`src/rtl/fetch_stage_if.sv`:
```
// fetch_stage_if: instruction-cache request/response bus between the fetch stage and the I-cache.
interface fetch_stage_if;
  logic        I_MEM_REQ;
  logic [31:0] I_MEM_ADDR;
  logic        I_MEM_READY;
  logic [31:0] I_MEM_DI;
  modport master(output I_MEM_REQ, I_MEM_ADDR, input I_MEM_READY, I_MEM_DI);
  modport slave(input I_MEM_REQ, I_MEM_ADDR, output I_MEM_READY, I_MEM_DI);
endinterface

```
`src/rtl/fetch_stage.sv`:
```
// fetch_stage: RV32 instruction fetch, owns the PC, talks to the I-cache, fills the FD pipeline register.
module fetch_stage #(
  parameter logic [31:0] RESET_PC = 32'h0000_0000,
  parameter logic [31:0] NOP_INSN = 32'h0000_0013
) (
  input  logic          CLK,
  input  logic          RSTn,
  fetch_stage_if.master imem,
  input  logic          STALL,
  input  logic          REDIRECT,
  input  logic [31:0]   REDIRECT_PC,
  output logic [31:0]   FD_IR,
  output logic [31:0]   FD_PC,
  output logic          FD_VALID
);
  typedef enum logic [1:0] {FETCH, HOLD, DROP} state_t;
  state_t state, state_n;
  logic run, req, rdy, done, fv_n;
  logic [31:0] pc, pc_n, addr, addr_n, buf_q, buf_n, ir_n, fpc_n, tgt;
  assign req = run && state != HOLD;
  assign rdy = run && imem.I_MEM_READY;
  assign imem.I_MEM_REQ = req;
  assign imem.I_MEM_ADDR = addr;
  assign tgt = REDIRECT_PC & 32'hFFFF_FFFC;
  // a redirect can retarget ADDR only when no request is left in flight
  assign done = !req || rdy;
  always_ff @(posedge CLK) begin
    if (!RSTn) begin
      state <= FETCH;
      run <= 1'b0;
      pc <= RESET_PC;
      addr <= RESET_PC;
      buf_q <= '0;
      FD_IR <= NOP_INSN;
      FD_PC <= '0;
      FD_VALID <= 1'b0;
    end else begin
      state <= state_n;
      run <= 1'b1;
      pc <= pc_n;
      addr <= addr_n;
      buf_q <= buf_n;
      FD_IR <= ir_n;
      FD_PC <= fpc_n;
      FD_VALID <= fv_n;
    end
  end
  always_comb begin
    state_n = state;
    pc_n = pc;
    addr_n = addr;
    buf_n = buf_q;
    ir_n = FD_IR;
    fpc_n = FD_PC;
    fv_n = FD_VALID;
    if (REDIRECT) begin
      ir_n = NOP_INSN;
      fv_n = 1'b0;
      pc_n = tgt;
      addr_n = done ? tgt : addr;
      state_n = done ? FETCH : DROP;
    end else begin
      case (state)
        FETCH: begin
          if (rdy && !STALL) begin
            ir_n = imem.I_MEM_DI;
            fpc_n = addr;
            fv_n = 1'b1;
            pc_n = addr + 32'd4;
            addr_n = addr + 32'd4;
          end else if (rdy) begin
            buf_n = imem.I_MEM_DI;
            state_n = HOLD;
          end else if (!STALL) begin
            ir_n = NOP_INSN;
            fv_n = 1'b0;
          end
        end
        HOLD: begin
          if (!STALL) begin
            ir_n = buf_q;
            fpc_n = addr;
            fv_n = 1'b1;
            pc_n = addr + 32'd4;
            addr_n = addr + 32'd4;
            state_n = FETCH;
          end
        end
        DROP: begin
          addr_n = rdy ? pc : addr;
          state_n = rdy ? FETCH : DROP;
          ir_n = STALL ? FD_IR : NOP_INSN;
          fv_n = STALL && FD_VALID;
        end
        default: state_n = FETCH;
      endcase
    end
  end
endmodule

```
`src/flat_wrapper.sv`:
```
// flat-port wrapper written by rule: the top's interface ports become plain ports
module fetch_stage_flat 
#(
  parameter logic [31:0] RESET_PC = 32'h0000_0000,
  parameter logic [31:0] NOP_INSN = 32'h0000_0013
)
  (CLK, RSTn, STALL, REDIRECT, REDIRECT_PC, FD_IR, FD_PC, FD_VALID, imem_I_MEM_REQ, imem_I_MEM_ADDR, imem_I_MEM_READY, imem_I_MEM_DI);
  fetch_stage_if imem_i ();
  input  logic CLK;
  input  logic RSTn;
  input  logic STALL;
  input  logic REDIRECT;
  input  logic [31:0] REDIRECT_PC;
  output logic [31:0] FD_IR;
  output logic [31:0] FD_PC;
  output logic FD_VALID;
  output wire logic [$bits(imem_i.I_MEM_REQ)-1:0] imem_I_MEM_REQ;
  output wire logic [$bits(imem_i.I_MEM_ADDR)-1:0] imem_I_MEM_ADDR;
  input wire logic [$bits(imem_i.I_MEM_READY)-1:0] imem_I_MEM_READY;
  input wire logic [$bits(imem_i.I_MEM_DI)-1:0] imem_I_MEM_DI;
  assign imem_I_MEM_REQ = imem_i.I_MEM_REQ;
  assign imem_I_MEM_ADDR = imem_i.I_MEM_ADDR;
  assign imem_i.I_MEM_READY = imem_I_MEM_READY;
  assign imem_i.I_MEM_DI = imem_I_MEM_DI;
  fetch_stage #(.RESET_PC(RESET_PC), .NOP_INSN(NOP_INSN)) u_core (.CLK(CLK), .RSTn(RSTn), .imem(imem_i), .STALL(STALL), .REDIRECT(REDIRECT), .REDIRECT_PC(REDIRECT_PC), .FD_IR(FD_IR), .FD_PC(FD_PC), .FD_VALID(FD_VALID));
endmodule
```
`config.mk`:
```
export PLATFORM = ihp-sg13g2
export DESIGN_NAME = fetch_stage_flat
export DESIGN_NICKNAME = d
export VERILOG_FILES = /design/src/rtl/fetch_stage_if.sv /design/src/rtl/fetch_stage.sv /design/src/flat_wrapper.sv
export SDC_FILE = /design/constraint.sdc
export NUM_CORES = 1
export LEC_CHECK = 0
export ABC_AREA = 1
export BUFFER_PORTS_ARGS = -buffer_cell sg13g2_buf_4
export CAP_MARGIN = 40
export CORE_MARGIN = 20
export CORE_UTILIZATION = 50
export DETAILED_ROUTE_END_ITERATION = 10
export PLACE_DENSITY = 0.84
export SYNTH_ARGS = -nofsm -noshare
export SYNTH_HDL_FRONTEND = slang
export SYNTH_SLANG_ARGS = --single-unit
```
`constraint.sdc`:
```
create_clock -name CLK -period 7 [get_ports CLK]
set_input_delay 0.7 -clock CLK [delete_from_list [all_inputs] [get_ports CLK]]
set_output_delay 0.7 -clock CLK [all_outputs]
set_load 0.05 [all_outputs]
```
==> metrics.json, run 1 <==
{
  "outcome": {"value": "finished with violations"},
  "violations": {"value": "fanout limit"},
  "fin_cells": {"value": 1280},
  "placed_instance_area": {"value": 18090, "unit": "sq um"},
  "drive_gt1_share": {"value": 17.58, "unit": "%"},
  "die-area": {"value": 43970, "unit": "sq um"},
  "crit_type": {"value": "reg -> reg"},
  "grt_first_pass_wirelength": {"value": 50.61, "unit": "mm"},
  "tightestPinTransition": {"value": 366.5, "unit": "ps"},
  "startpoint_type": {"value": "flip-flop"},
  "slew_headroom": {"value": 85.38, "unit": "%"},
  "start_util": {"value": 51.09, "unit": "%"},
  "max-cap-violations": {"value": 0},
  "tritoncts_clock_tree": {"value": "built"},
  "ios": {"value": 167},
  "detail-route-antenna-nets": {"value": 0},
  "worstPathArrival": {"value": 3510, "unit": "ps"},
  "drv_fanout": {"value": 1},
  "number_of_gates_resized_after_cts": {"value": 0},
  "worst_r2r_path_depth": {"value": 16},
  "grt-ovfl-total": {"value": 0},
  "drt_pre_antenna_iters": {"value": 4},
  "worstReg2RegEnd": {"value": "u_core.imem.I_MEM_ADDR[31]"},
  "drv_slew": {"value": 0},
  "globalRouteTotalUtil": {"value": 9.867, "unit": "%"},
  "place_congestion": {"value": 0.5571},
  "synth_sequential_area_ratio": {"value": 55.81, "unit": "%"},
  "tapCellCount": {"value": 0},
  "yosysWarningCount": {"value": 1},
  "design.final.nets": {"value": 1347},
  "synth_top_cell_area_share": {"value": 55.81, "unit": "%"},
  "grt_pass1_vias": {"value": 7506},
  "cts-htree-levels": {"value": 5},
  "routedWlPerCell": {"value": 25.41, "unit": "um"},
  "clock.fmax": {"value": 0.3058, "unit": "GHz"},
  "worstSetupEndpoint": {"value": "u_core.imem.I_MEM_ADDR[31]"},
  "synth_top_area_cell": {"value": "dfrbpq_1"},
  "power_per_cell_area": {"value": 130.8, "unit": "nW/um^2"},
  "hold_class": {"value": "reg -> reg"},
  "yosys_most_used_dff": {"value": "dfrbpq_1"},
  "cts.repair_timing.setup_buffer_count": {"value": 0},
  "dr.first_iter.drc_count": {"value": 565},
  "post_synth_main_area_contributors": {"value": "dfrbpq_1, a21oi_1, o21ai_1, a221oi_1, nand2_1"},
  "vdd_ir_drop_max": {"value": 0.003898, "unit": "V"},
  "wl": {"value": 32.53, "unit": "mm"},
  "critPathMaxFanout": {"value": 6},
  "post-route-min-period": {"value": 3270, "unit": "ps"},
  "leakage": {"value": 675.6, "unit": "nW"},
  "grt_start_max_net_pins": {"value": 17},
  "dp_cells": {"value": 1227},
  "crit_path_start": {"value": "u_core.imem.I_MEM_ADDR[2]"},
  "cts.sinks": {"value": 164},
  "antenna-diode-count": {"value": 0},
  "syn2layout_area_growth": {"value": 36.26, "unit": "%"},
  "timing.final.crit_share": {"value": 46.72, "unit": "%"},
  "initial_antenna_violation_count": {"value": 0},
  "die_y": {"value": 209.7, "unit": "um"},
  "path_clk_slew": {"value": 30, "unit": "ps"},
  "report.final.setup_viol": {"value": 0},
  "remaining_drc_errors": {"value": 0},
  "yosys.cell_types.count": {"value": 24},
  "cts_buffer_count": {"value": 49},
  "r2r_path_start": {"value": "u_core.imem.I_MEM_ADDR[2]"},
  "cts_buffer_depth": {"value": 3},
  "worst-endpoint-required": {"value": 7240, "unit": "ps"},
  "syn-cell-area": {"value": 14400, "unit": "sq um"},
  "most_frequent_cells_in_the_layout": {"value": "buf_4, dfrbpq_1, tiehi, a21oi_1, inv_1"},
  "post_synthesis_cells": {"value": 880},
  "numPortBuffers": {"value": 164},
  "cts_hold_repair.buffers": {"value": 0},
  "route.vias.total": {"value": 7416},
  "unrepaired_setup_endpoints_after_global_routing": {"value": "false"},
  "fin_tns_setup": {"value": 0, "unit": "ps"},
  "timing_hold_violations_final": {"value": 0},
  "die-width": {"value": 209.7, "unit": "um"},
  "timing.reg2reg.setup_slack": {"value": 3730, "unit": "ps"},
  "cp-end-kind": {"value": "flip-flop"},
  "floorplan.rows": {"value": 44},
  "clk-insertion-delay-late": {"value": 370, "unit": "ps"},
  "clock-skew-final": {"value": 10.30, "unit": "ps"},
  "finalInstanceArea": {"value": 19620, "unit": "sq um"},
  "dpl.hpwl": {"value": 25.40, "unit": "mm"},
  "cts_root_buf": {"value": "buf_8"},
  "postSynthRegisterBits": {"value": 164},
  "placeableCoreArea": {"value": 28180, "unit": "sq um"},
  "detail_route.vias_per_cell": {"value": 5.794},
  "syn_avg_cell_area": {"value": 16.36, "unit": "sq um"}
}
[cells by family (layout without fill, tap and decap cells)]
logic type / Yosys count / in the layout / synth area share, %
buffers and inverters: 162 / 399 / 7.109
AND/OR/NAND/NOR: 190 / 190 / 10.90
AO/OA/AOI/OAI: 344 / 344 / 24.21
XOR/XNOR: 19 / 19 / 1.916
flip-flops: 164 / 164 / 55.81
other: 1 / 164 / 0.05042
[worst min path at each step]
| stage | startpoint | to | slack [ps] | cells after the start |
|---|---|---|---|---|
| after floorplan | u_core.pc[0] | u_core.pc[0] | 270 | 2 |
| after global placement | u_core.buf_q[5] | u_core.buf_q[5] | 270 | 2 |
| after detailed placement | u_core.buf_q[27] | u_core.buf_q[27] | 280 | 2 |
| after CTS | u_core.buf_q[27] | u_core.buf_q[27] | 290 | 2 |
| after global routing | u_core.buf_q[13] | u_core.buf_q[13] | 300 | 2 |
| final | u_core.buf_q[20] | u_core.buf_q[20] | 290 | 2 |
[metal layers]
metal	GRT usage, %	vias to the layer above	wire length [um]
Metal4	0.1005	0	1320
Metal1	-	3843	-
Metal3	14.89	249	13840
Metal5	0	-	0
Metal2	25.71	3324	17360
[layout make-up]
| class | count | area, sq um |
|---|---|---|
| tie cells | 164 | 1190 |
| inverters | 93 | 508.0 |
| fillers | 1327 | 8564 |
| flip-flops and latches | 164 | 8034 |
| repair buffers | 253 | 3026 |
| multi-input cells | 553 | 5333 |
| clock buffers | 49 | 1504 |
| clock inverters | 4 | 21.77 |
[cell usage after synthesis (3+ instances only)]
| library cell | instances |
|---|---|
| nand2b_1 | 26 |
| dfrbpq_1 | 164 |
| nand3_1 | 13 |
| a221oi_1 | 47 |
| nor3_1 | 7 |
| buf_1 | 67 |
| xnor2_1 | 18 |
| a21oi_1 | 148 |
| a22oi_1 | 55 |
| nor2b_1 | 10 |
| nand2_2 | 3 |
| nor3_2 | 6 |
| nor2_1 | 30 |
| inv_1 | 92 |
| nand4_1 | 3 |
| o21ai_1 | 92 |
| nand2_1 | 87 |
| and2_1 | 4 |
[stage by stage]
step | total power, mW | hold WS [ps] | worst slack [ps] | utilization, %
after floorplan | 1.486 | 265.9 | 4337 | -
after global placement | 1.575 | 274.9 | 3869 | 64.20
after detailed placement | 1.582 | 279.9 | 3764 | 64.20
after CTS | 2.572 | 287.7 | 3743 | 69.61
after global routing | 2.642 | 300.8 | 3338 | 69.61
final | 2.566 | 285.8 | 3730 | 69.61
[state kept, by name (all words and copies together) (netlist names)]
| signal | count |
|---|---|
| u_core.FD_VALID | 1 |
| u_core.imem.I_MEM_ADDR | 32 |
| u_core.buf_q | 32 |
| u_core.run | 1 |
| u_core.pc | 32 |
| u_core.FD_PC | 32 |
| u_core.FD_IR | 32 |
| u_core.state | 2 |
[where the power goes]
group	internal (mW)	switching [mW]
clock	0.679	0.311
combinational	0.0815	0.151
sequential	1.32	0.0208
[worst max-delay path: stages (launching register included)]
cell,delay (ps)
dfrbpq_1,280
nand2_2,130
nor3_2,190
nand4_1,270
nor3_2,170
nand4_1,270
nor3_2,170
nand4_1,270
nor3_2,190
nand3_1,270
nor3_2,190
nand3_1,210
nor3_2,210
nand2_2,110
nand2_2,50
nand3_1,80
a21oi_2,80
Power figures use the tool's default switching activity.
==> inputs of run 2 (changes only) <==
--- a/config.mk
+++ b/config.mk
@@ -5,13 +5,13 @@
 export SDC_FILE = /design/constraint.sdc
 export NUM_CORES = 1
 export LEC_CHECK = 0
-export ABC_AREA = 1
+export ABC_AREA = 0
 export BUFFER_PORTS_ARGS = -buffer_cell sg13g2_buf_4
 export CAP_MARGIN = 40
 export CORE_MARGIN = 20
 export CORE_UTILIZATION = 50
 export DETAILED_ROUTE_END_ITERATION = 10
-export PLACE_DENSITY = 0.84
+export PLACE_DENSITY = 0.85
 export SYNTH_ARGS = -nofsm -noshare
 export SYNTH_HDL_FRONTEND = slang
 export SYNTH_SLANG_ARGS = --single-unit
==> constraint.sdc (replaced) <==
create_clock -name CLK -period 2.6 [get_ports CLK]
set_input_delay 0.26 -clock CLK [delete_from_list [all_inputs] [get_ports CLK]]
set_output_delay 0.26 -clock CLK [all_outputs]
set_load 0.05 [all_outputs]
==> metrics.json, run 2 <==
{
  "cts_hold_repair.buffers": {"value": 0, "change": "unchanged"},
  "yosysWarningCount": {"value": 1, "change": "unchanged"},
  "wl": {"value": 37.77, "unit": "mm", "change": "was 32.53 mm"},
  "finalInstanceArea": {"value": 21250, "unit": "sq um", "change": "was 19620 sq um"},
  "worst_r2r_path_depth": {"value": 6, "change": "was 16"},
  "startpoint_type": {"value": "flip-flop", "change": "unchanged"},
  "critPathMaxFanout": {"value": 8, "change": "was 6"},
  "cts_root_buf": {"value": "buf_8", "change": "unchanged"},
  "place_congestion": {"value": 0.5426, "change": "was 0.5571"},
  "design.final.nets": {"value": 1496, "change": "was 1347"},
  "max-cap-violations": {"value": 0, "change": "unchanged"},
  "placed_instance_area": {"value": 19720, "unit": "sq um", "change": "was 18090 sq um"},
  "detail-route-antenna-nets": {"value": 0, "change": "unchanged"},
  "power_per_cell_area": {"value": 317.6, "unit": "nW/um^2", "change": "was 130.8 nW/um^2"},
  "clock.fmax": {"value": 0.5517, "unit": "GHz", "change": "was 0.3058 GHz"},
  "final_core_utilization": {"value": 68.07, "unit": "%", "change": "was 69.61%"},
  "most_frequent_cells_in_the_layout": {"value": "buf_4, dfrbpq_1, tiehi, nand2_1, buf_1", "change": "was buf_4, dfrbpq_1, tiehi, a21oi_1, inv_1"},
  "cp-end-kind": {"value": "flip-flop", "change": "unchanged"},
  "drv_fanout": {"value": 1, "change": "unchanged"},
  "post_synthesis_cells": {"value": 1044, "change": "was 880"},
  "fin_tns_setup": {"value": 0, "unit": "ps", "change": "unchanged"},
  "antenna-diode-count": {"value": 0, "change": "unchanged"},
  "globalRouteTotalUtil": {"value": 10.36, "unit": "%", "change": "was 9.867%"},
  "drv_slew": {"value": 0, "change": "unchanged"},
  "remaining_drc_errors": {"value": 0, "change": "unchanged"},
  "grt_pass1_vias": {"value": 8482, "change": "was 7506"},
  "number_of_gates_resized_after_cts": {"value": 0, "change": "unchanged"},
  "timing_hold_violations_final": {"value": 0, "change": "unchanged"},
  "start_util": {"value": 51.94, "unit": "%", "change": "was 51.09%"},
  "initial_antenna_violation_count": {"value": 0, "change": "unchanged"},
  "outcome": {"value": "finished with violations", "change": "unchanged"},
  "hold_class": {"value": "in -> reg", "change": "was reg -> reg"},
  "die_y": {"value": 220.1, "unit": "um", "change": "was 209.7 um"},
  "report.final.setup_viol": {"value": 0, "change": "unchanged"},
  "violations": {"value": "fanout limit", "change": "unchanged"},
  "synth_top_area_cell": {"value": "dfrbpq_1", "change": "unchanged"},
  "post-route-min-period": {"value": 1813, "unit": "ps", "change": "was 3270 ps"},
  "crit_type": {"value": "reg -> reg", "change": "unchanged"},
  "tritoncts_clock_tree": {"value": "built", "change": "unchanged"},
  "cts.sinks": {"value": 164, "change": "unchanged"},
  "crit_chain": {"value": "nand4_1 -> nor4_2 -> buf_1 -> nand4_1 -> a21o_1 -> a21oi_1", "change": "was nand2_2 -> nor3_2 -> nand4_1 -> nor3_2 -> nand4_1 -> nor3_2 -> nand4_1 -> nor3_2 -> nand3_1 -> nor3_2 -> nand3_1 -> nor3_2 -> nand2_2 -> nand2_2 -> nand3_1 -> a21oi_2"},
  "postSynthRegisterBits": {"value": 164, "change": "unchanged"},
  "syn2layout_area_growth": {"value": 31.07, "unit": "%", "change": "was 36.26%"},
  "vdd_ir_drop_max": {"value": 0.01020, "unit": "V", "change": "was 0.003898 V"},
  "tapCellCount": {"value": 0, "change": "unchanged"},
  "timing.final.crit_share": {"value": 69.72, "unit": "%", "change": "was 46.72%"},
  "synthTopCellsByCount": {"value": "dfrbpq_1, nand2_1, a21oi_1", "change": "was dfrbpq_1, a21oi_1, inv_1, o21ai_1, nand2_1"},
  "die-width": {"value": 220.1, "unit": "um", "change": "was 209.7 um"},
  "slowest_delay": {"value": 470, "unit": "ps", "change": "was 280 ps"},
  "path_clk_slew": {"value": 30, "unit": "ps", "change": "about the same"},
  "routedWlPerCell": {"value": 26.43, "unit": "um", "change": "was 25.41 um"},
  "cts_buffer_depth": {"value": 3, "change": "unchanged"},
  "fin_total_pwr": {"value": 6.748, "unit": "mW", "change": "was 2.566 mW"},
  "cts.repair_timing.setup_buffer_count": {"value": 0, "change": "unchanged"},
  "dpl.hpwl": {"value": 29.42, "unit": "mm", "change": "was 25.40 mm"},
  "synth_sequential_area_ratio": {"value": 49.57, "unit": "%", "change": "was 55.81%"},
  "worstReg2RegEnd": {"value": "u_core.imem.I_MEM_ADDR[26]", "change": "was u_core.imem.I_MEM_ADDR[31]"},
  "floorplan.rows": {"value": 46, "change": "was 44"},
  "worst-path-buf-inv": {"value": 1, "change": "was 0"},
  "grt_first_pass_wirelength": {"value": 58.59, "unit": "mm", "change": "was 50.61 mm"},
  "dr.first_iter.drc_count": {"value": 576, "change": "was 565"},
  "tightestPinTransition": {"value": 538.9, "unit": "ps", "change": "was 366.5 ps"},
  "grt-ovfl-total": {"value": 0, "change": "unchanged"},
  "drt_pre_antenna_iters": {"value": 5, "change": "was 4"},
  "numPortBuffers": {"value": 164, "change": "unchanged"},
  "ios": {"value": 167, "change": "unchanged"},
  "cp_top_family": {"value": "simple AND/OR/NAND/NOR gates", "change": "unchanged"},
  "clk-insertion-delay-late": {"value": 370, "unit": "ps", "change": "about the same"},
  "yosys.cell_types.count": {"value": 32, "change": "was 24"},
  "r2r_path_start": {"value": "u_core.imem.I_MEM_ADDR[4]", "change": "was u_core.imem.I_MEM_ADDR[2]"},
  "placeableCoreArea": {"value": 31210, "unit": "sq um", "change": "was 28180 sq um"},
  "post_synth_main_area_contributors": {"value": "dfrbpq_1, nand2_1, a21oi_1, a22oi_1, o21ai_1", "change": "was dfrbpq_1, a21oi_1, o21ai_1, a221oi_1, nand2_1"},
  "syn_avg_cell_area": {"value": 15.53, "unit": "sq um", "change": "was 16.36 sq um"},
  "cts-htree-levels": {"value": 5, "change": "unchanged"},
  "syn-cell-area": {"value": 16210, "unit": "sq um", "change": "was 14400 sq um"},
  "yosys_most_used_dff": {"value": "dfrbpq_1", "change": "unchanged"},
  "worst-endpoint-required": {"value": 2840, "unit": "ps", "change": "was 7240 ps"},
  "detail_route.vias_per_cell": {"value": 5.979, "change": "was 5.794"},
  "min_from": {"value": "imem_I_MEM_DI[9]", "change": "was u_core.buf_q[20]"},
  "leakage": {"value": 775.4, "unit": "nW", "change": "was 675.6 nW"},
  "drive_gt1_share": {"value": 15.54, "unit": "%", "change": "was 17.58%"},
  "synth_top_cell_area_share": {"value": 49.57, "unit": "%", "change": "was 55.81%"},
  "standard_cell_with_the_maximum_stage_delay_on_the_critical_path": {"value": "nor4_2", "change": "was dfrbpq_1"},
  "route.vias.total": {"value": 8544, "change": "was 7416"},
  "cts_buffer_count": {"value": 49, "change": "unchanged"},
  "yosys.cell_count.top_type": {"value": "dfrbpq_1", "change": "unchanged"},
  "timing.critical_path.mode_cell": {"value": "nand4_1", "change": "was nor3_2"},
  "slew_headroom": {"value": 78.51, "unit": "%", "change": "was 85.38%"},
  "clock-skew-final": {"value": 6.682, "unit": "ps", "change": "was 10.30 ps"},
  "die-area": {"value": 48430, "unit": "sq um", "change": "was 43970 sq um"},
  "timing.reg2reg.setup_slack": {"value": 790, "unit": "ps", "change": "was 3730 ps"},
  "grt_start_max_net_pins": {"value": 17, "change": "unchanged"},
  "timing.hold.worst_path_depth": {"value": 3, "change": "was 2"},
  "unrepaired_setup_endpoints_after_global_routing": {"value": "false", "change": "unchanged"},
  "worstPathArrival": {"value": 2050, "unit": "ps", "change": "was 3510 ps"},
  "worstHoldEndpoint": {"value": "u_core.buf_q[9]", "change": "was u_core.buf_q[20]"}
}
[run 2: changes by cell type after synthesis, moves of 14 or more]
cell      delta
inv_1       -69
o21ai_1     -18
mux2_1      +16
nand2_1     +71
a21oi_1     -40
buf_2       +41
and2_1      +60
a21o_1      +14
nand3_1     +21
nand4_1     +23
nand2b_1    +20
a221oi_1    -31
[run 2: worst max-delay path by stage]
| stage | startpoint | endpoint | slack, ps | cells after the start |
|---|---|---|---|---|
| floorplan | u_core.imem.I_MEM_ADDR[11] | u_core.pc[30] | 1110 | 8 |
| global placement | REDIRECT | u_core.imem.I_MEM_ADDR[26] | 790 | 10 |
| detailed placement | REDIRECT | u_core.imem.I_MEM_ADDR[26] | 750 | 10 |
| CTS | u_core.imem.I_MEM_ADDR[3] | u_core.imem.I_MEM_ADDR[26] | 800 | 6 |
| global route | u_core.imem.I_MEM_ADDR[10] | u_core.pc[15] | 650 | 6 |
| finish | u_core.imem.I_MEM_ADDR[4] | u_core.imem.I_MEM_ADDR[26] | 790 | 6 |
[run 2: cell type report]
type / instances / area, sq um
inverter: 23 / 125.2
timing repair buffer: 279 / 3222
clock inverter: 4 / 21.77
multi-input combinational: 746 / 7151
sequential: 164 / 8034
fill: 1464 / 9967
tie: 164 / 1190
clock buffer: 49 / 1504
[run 2: metal layers]
metal	routed length, um	vias up	track usage, %
Metal1	-	4355	-
Metal2	19100	3844	26.12
Metal3	16790	339	16.34
Metal4	1863	6	0.09155
Metal5	17	-	0
[run 2: cell families after synthesis]
logic type / count (synthesis) / share of synthesized area, %
buffers and inverters: 133 / 6.291
muxes: 16 / 1.791
and+or+nand+nor: 435 / 23.65
AOI/OAI and AO/OA: 278 / 17.13
other: 1 / 0.04477
DFF: 164 / 49.57
xor gates and xnor gates: 17 / 1.522
[run 2: worst register-to-register path, stage by stage (launching register included)]
cell      delay [ps]
dfrbpq_1         280
nand4_1          370
nor4_2           470
buf_1            230
nand4_1          130
a21o_1           150
a21oi_1           70
[run 2: metrics by stage]
step	hold WS [ps]	instances	setup WS (ps)
floorplan	278.2	1207	1108
global placement	289.1	1376	789.3
detailed placement	294.1	1376	752.2
CTS	44.50	1429	802.0
global route	45.38	1429	648.0
finish	65.57	1429	787.3
[run 2: report_power, final]
group	switching, mW	internal, mW	total [mW]
Sequential	0.0532	3.51	3.56
Clock	0.844	1.83	2.67
Combinational	0.319	0.195	0.514
==> inputs of run 3 (changes only) <==
==> constraint.sdc (replaced) <==
create_clock -name CLK -period 1.5 [get_ports CLK]
set_input_delay 0.15 -clock CLK [delete_from_list [all_inputs] [get_ports CLK]]
set_output_delay 0.15 -clock CLK [all_outputs]
set_load 0.05 [all_outputs]
==> metrics.json, run 3 (synthesis results as in run 2) <==
{
  "clockPowerShare": {"value": 39.3, "unit": "%", "change": "was 39.6%"},
  "cts_buffer_count": {"value": 49, "change": "unchanged"},
  "numPortBuffers": {"value": 164, "change": "unchanged"},
  "wl": {"value": 41.33, "unit": "mm", "change": "was 37.77 mm"},
  "die-width": {"value": 220.1, "unit": "um", "change": "unchanged"},
  "cts-htree-levels": {"value": 5, "change": "unchanged"},
  "cp_top_family": {"value": "simple AND/OR/NAND/NOR gates", "change": "unchanged"},
  "grt_start_max_net_pins": {"value": 17, "change": "unchanged"},
  "critPathMaxFanout": {"value": 8, "change": "unchanged"},
  "globalRouteTotalUtil": {"value": 11.19, "unit": "%", "change": "was 10.36%"},
  "final_common_cell": {"value": "buf_4"},
  "drv_slew": {"value": 0, "change": "unchanged"},
  "timing.critical_path.mode_cell": {"value": "buf_1", "change": "was nand4_1"},
  "switchingPower": {"value": 2.183, "unit": "mW", "change": "was 1.216 mW"},
  "startpoint_type": {"value": "flip-flop", "change": "unchanged"},
  "timing_hold_violations_final": {"value": 0, "change": "unchanged"},
  "design.final.nets": {"value": 1597, "change": "was 1496"},
  "power.internal": {"value": 9.675, "unit": "mW", "change": "was 5.531 mW"},
  "drv_fanout": {"value": 1, "change": "unchanged"},
  "setup_ws": {"value": 82.32, "unit": "ps", "change": "was 787.3 ps"},
  "tightestPinTransition": {"value": 374.5, "unit": "ps", "change": "was 538.9 ps"},
  "slew_headroom": {"value": 85.07, "unit": "%", "change": "was 78.51%"},
  "violations": {"value": "fanout limit", "change": "unchanged"},
  "drt_pre_antenna_iters": {"value": 5, "change": "unchanged"},
  "die_y": {"value": 220.1, "unit": "um", "change": "unchanged"},
  "crit_path_start": {"value": "u_core.state[1]", "change": "was u_core.imem.I_MEM_ADDR[4]"},
  "max-cap-violations": {"value": 0, "change": "unchanged"},
  "detail_route.vias_per_cell": {"value": 6.031, "change": "was 5.979"},
  "timing.final.crit_share": {"value": 94.51, "unit": "%", "change": "was 69.72%"},
  "clk-insertion-delay-late": {"value": 380, "unit": "ps", "change": "was 370 ps"},
  "grt_first_pass_wirelength": {"value": 62.78, "unit": "mm", "change": "was 58.59 mm"},
  "crit_chain": {"value": "nor2b_2 -> buf_1 -> nor2_1 -> buf_1 -> nand4_1 -> a21o_1 -> a21oi_1", "change": "was nand4_1 -> nor4_2 -> buf_1 -> nand4_1 -> a21o_1 -> a21oi_1"},
  "cp-end-kind": {"value": "flip-flop", "change": "unchanged"},
  "power_per_cell_area": {"value": 528.1, "unit": "nW/um^2", "change": "was 317.6 nW/um^2"},
  "hold_class": {"value": "in -> reg", "change": "unchanged"},
  "post-route-min-period": {"value": 1418, "unit": "ps", "change": "was 1813 ps"},
  "fin_tns_setup": {"value": 0, "unit": "ps", "change": "unchanged"},
  "ios": {"value": 167, "change": "unchanged"},
  "clock.fmax": {"value": 0.7054, "unit": "GHz", "change": "was 0.5517 GHz"},
  "grt_pass1_vias": {"value": 8954, "change": "was 8482"},
  "tapCellCount": {"value": 0, "change": "unchanged"},
  "worst-path-buf-inv": {"value": 2, "change": "was 1"},
  "power.share.sequential": {"value": 51.8, "unit": "%", "change": "was 52.8%"},
  "vdd_ir_drop_max": {"value": 0.01053, "unit": "V", "change": "was 0.01020 V"},
  "standard_cell_with_the_maximum_stage_delay_on_the_critical_path": {"value": "dfrbpq_1", "change": "was nor4_2"},
  "switching_share": {"value": 18.41, "unit": "%", "change": "was 18.02%"},
  "worst-endpoint-required": {"value": 1750, "unit": "ps", "change": "was 2840 ps"},
  "dpl.hpwl": {"value": 30.70, "unit": "mm", "change": "was 29.42 mm"},
  "cts.sinks": {"value": 164, "change": "unchanged"},
  "leakage": {"value": 724.9, "unit": "nW", "change": "was 775.4 nW"},
  "report.final.setup_viol": {"value": 0, "change": "unchanged"},
  "remaining_drc_errors": {"value": 0, "change": "unchanged"},
  "detail-route-antenna-nets": {"value": 0, "change": "unchanged"},
  "place_congestion": {"value": 0.5405, "change": "was 0.5426"},
  "worstPathArrival": {"value": 1670, "unit": "ps", "change": "was 2050 ps"},
  "grt-ovfl-total": {"value": 0, "change": "unchanged"},
  "min_from": {"value": "REDIRECT_PC[14]", "change": "was imem_I_MEM_DI[9]"},
  "filler_cell_count": {"value": 1368, "change": "was 1464"},
  "cts_root_buf": {"value": "buf_8", "change": "unchanged"},
  "fin_total_pwr": {"value": 11.86, "unit": "mW", "change": "was 6.748 mW"},
  "dr.first_iter.drc_count": {"value": 666, "change": "was 576"},
  "cts_buffer_depth": {"value": 3, "change": "unchanged"},
  "most_frequent_cells_in_the_layout": {"value": "buf_4, dfrbpq_1, tiehi, nand2_1, buf_1", "change": "unchanged"},
  "crit_type": {"value": "reg -> reg", "change": "unchanged"},
  "unrepaired_setup_endpoints_after_global_routing": {"value": "false", "change": "unchanged"},
  "initial_antenna_violation_count": {"value": 0, "change": "unchanged"},
  "path_clk_slew": {"value": 30, "unit": "ps", "change": "about the same"},
  "antenna-diode-count": {"value": 0, "change": "unchanged"},
  "route.vias.total": {"value": 9227, "change": "was 8544"},
  "r2r_path_start": {"value": "u_core.state[1]", "change": "was u_core.imem.I_MEM_ADDR[4]"},
  "comb_power_share": {"value": 8.9, "unit": "%", "change": "was 7.6%"},
  "placeableCoreArea": {"value": 31210, "unit": "sq um", "change": "unchanged"},
  "start_util": {"value": 51.94, "unit": "%", "change": "unchanged"},
  "slowest_delay": {"value": 250, "unit": "ps", "change": "was 470 ps"},
  "syn2layout_area_growth": {"value": 38.51, "unit": "%", "change": "was 31.07%"},
  "outcome": {"value": "finished with violations", "change": "unchanged"},
  "drive_gt1_share": {"value": 16.08, "unit": "%", "change": "was 15.54%"},
  "floorplan.rows": {"value": 46, "change": "unchanged"},
  "die-area": {"value": 48430, "unit": "sq um", "change": "unchanged"},
  "tritoncts_clock_tree": {"value": "built", "change": "unchanged"},
  "final_core_utilization": {"value": 71.94, "unit": "%", "change": "was 68.07%"},
  "preCtsSetupSlack": {"value": 32.36, "unit": "ps", "change": "was 752.2 ps"},
  "clock-skew-final": {"value": 16.34, "unit": "ps", "change": "was 6.682 ps"},
  "routedWlPerCell": {"value": 27.02, "unit": "um", "change": "was 26.43 um"}
}
==> run 3: worst min-delay path, delay by kind of cell <==
family | cells | cell delay [ps]
buffers and inverters | 1 | 60
AO/OA/AOI/OAI | 2 | 150
==> run 3: timing repair <==
| item | in CTS | in global routing |
|---|---|---|
| cloned | 0 | 0 |
| setup endpoints to repair | 1 | 32 |
| setup buffers | 2 | 5 |
| hold buffers | 39 | 0 |
| endpoints found under the hold margin | 40 | 0 |
| gates resized for setup | 0 | 9 |
| pin swaps | 1 | 2 |
==> run 3: area by class of cell <==
cell class / count / area, sq um / area share [%]
clock buffers: 49 / 1504 / 6.698
clock inverters: 4 / 21.77 / 0.09696
inverters: 23 / 125.2 / 0.5575
multi-input cells: 746 / 7160 / 31.88
flip-flops and latches: 164 / 8034 / 35.78
tie cells: 164 / 1190 / 5.301
repair buffers: 380 / 4420 / 19.68
==> run 3: power by group through the flow <==
| stage | Clock (mW) | Combinational [mW] | Sequential, mW |
|---|---|---|---|
| detailed placement | 0 | 0.950 | 6.19 |
| CTS | 4.65 | 1.03 | 6.14 |
| global route | 4.87 | 1.14 | 6.15 |
| global placement | 0 | 0.932 | 6.18 |
| floorplan | 0 | 0.473 | 6.28 |
| finish | 4.67 | 1.05 | 6.14 |
==> run 3: worst paths after layout <==
kind | slack, ps | cells past startpoint | to
max | 80 | 7 | u_core.imem.I_MEM_ADDR[26]
min reg2reg | 300 | 2 | u_core.FD_PC[22]
max reg2reg | 80 | 7 | u_core.imem.I_MEM_ADDR[26]
min | 20 | 3 | u_core.pc[14]
==> run 3: stage by stage <==
step	std cells	area (sq um)	hold slack [ps]
finish	1530	22460	24.23
global placement	1431	20220	282.7
global route	1530	22460	1.493
floorplan	1207	17390	182.2
detailed placement	1431	20220	279.9
CTS	1525	22400	0.4384
==> run 3: routing by layer <==
metal	routed length [um]	up-vias	part of all wire, %	global-route usage (%)
Metal1	-	4579	-	-
Metal2	21290	4165	52	28.93
Metal3	17470	474	42	17.00
Metal4	2530	9	6.1	0.1831
Metal5	44	-	0.11	0
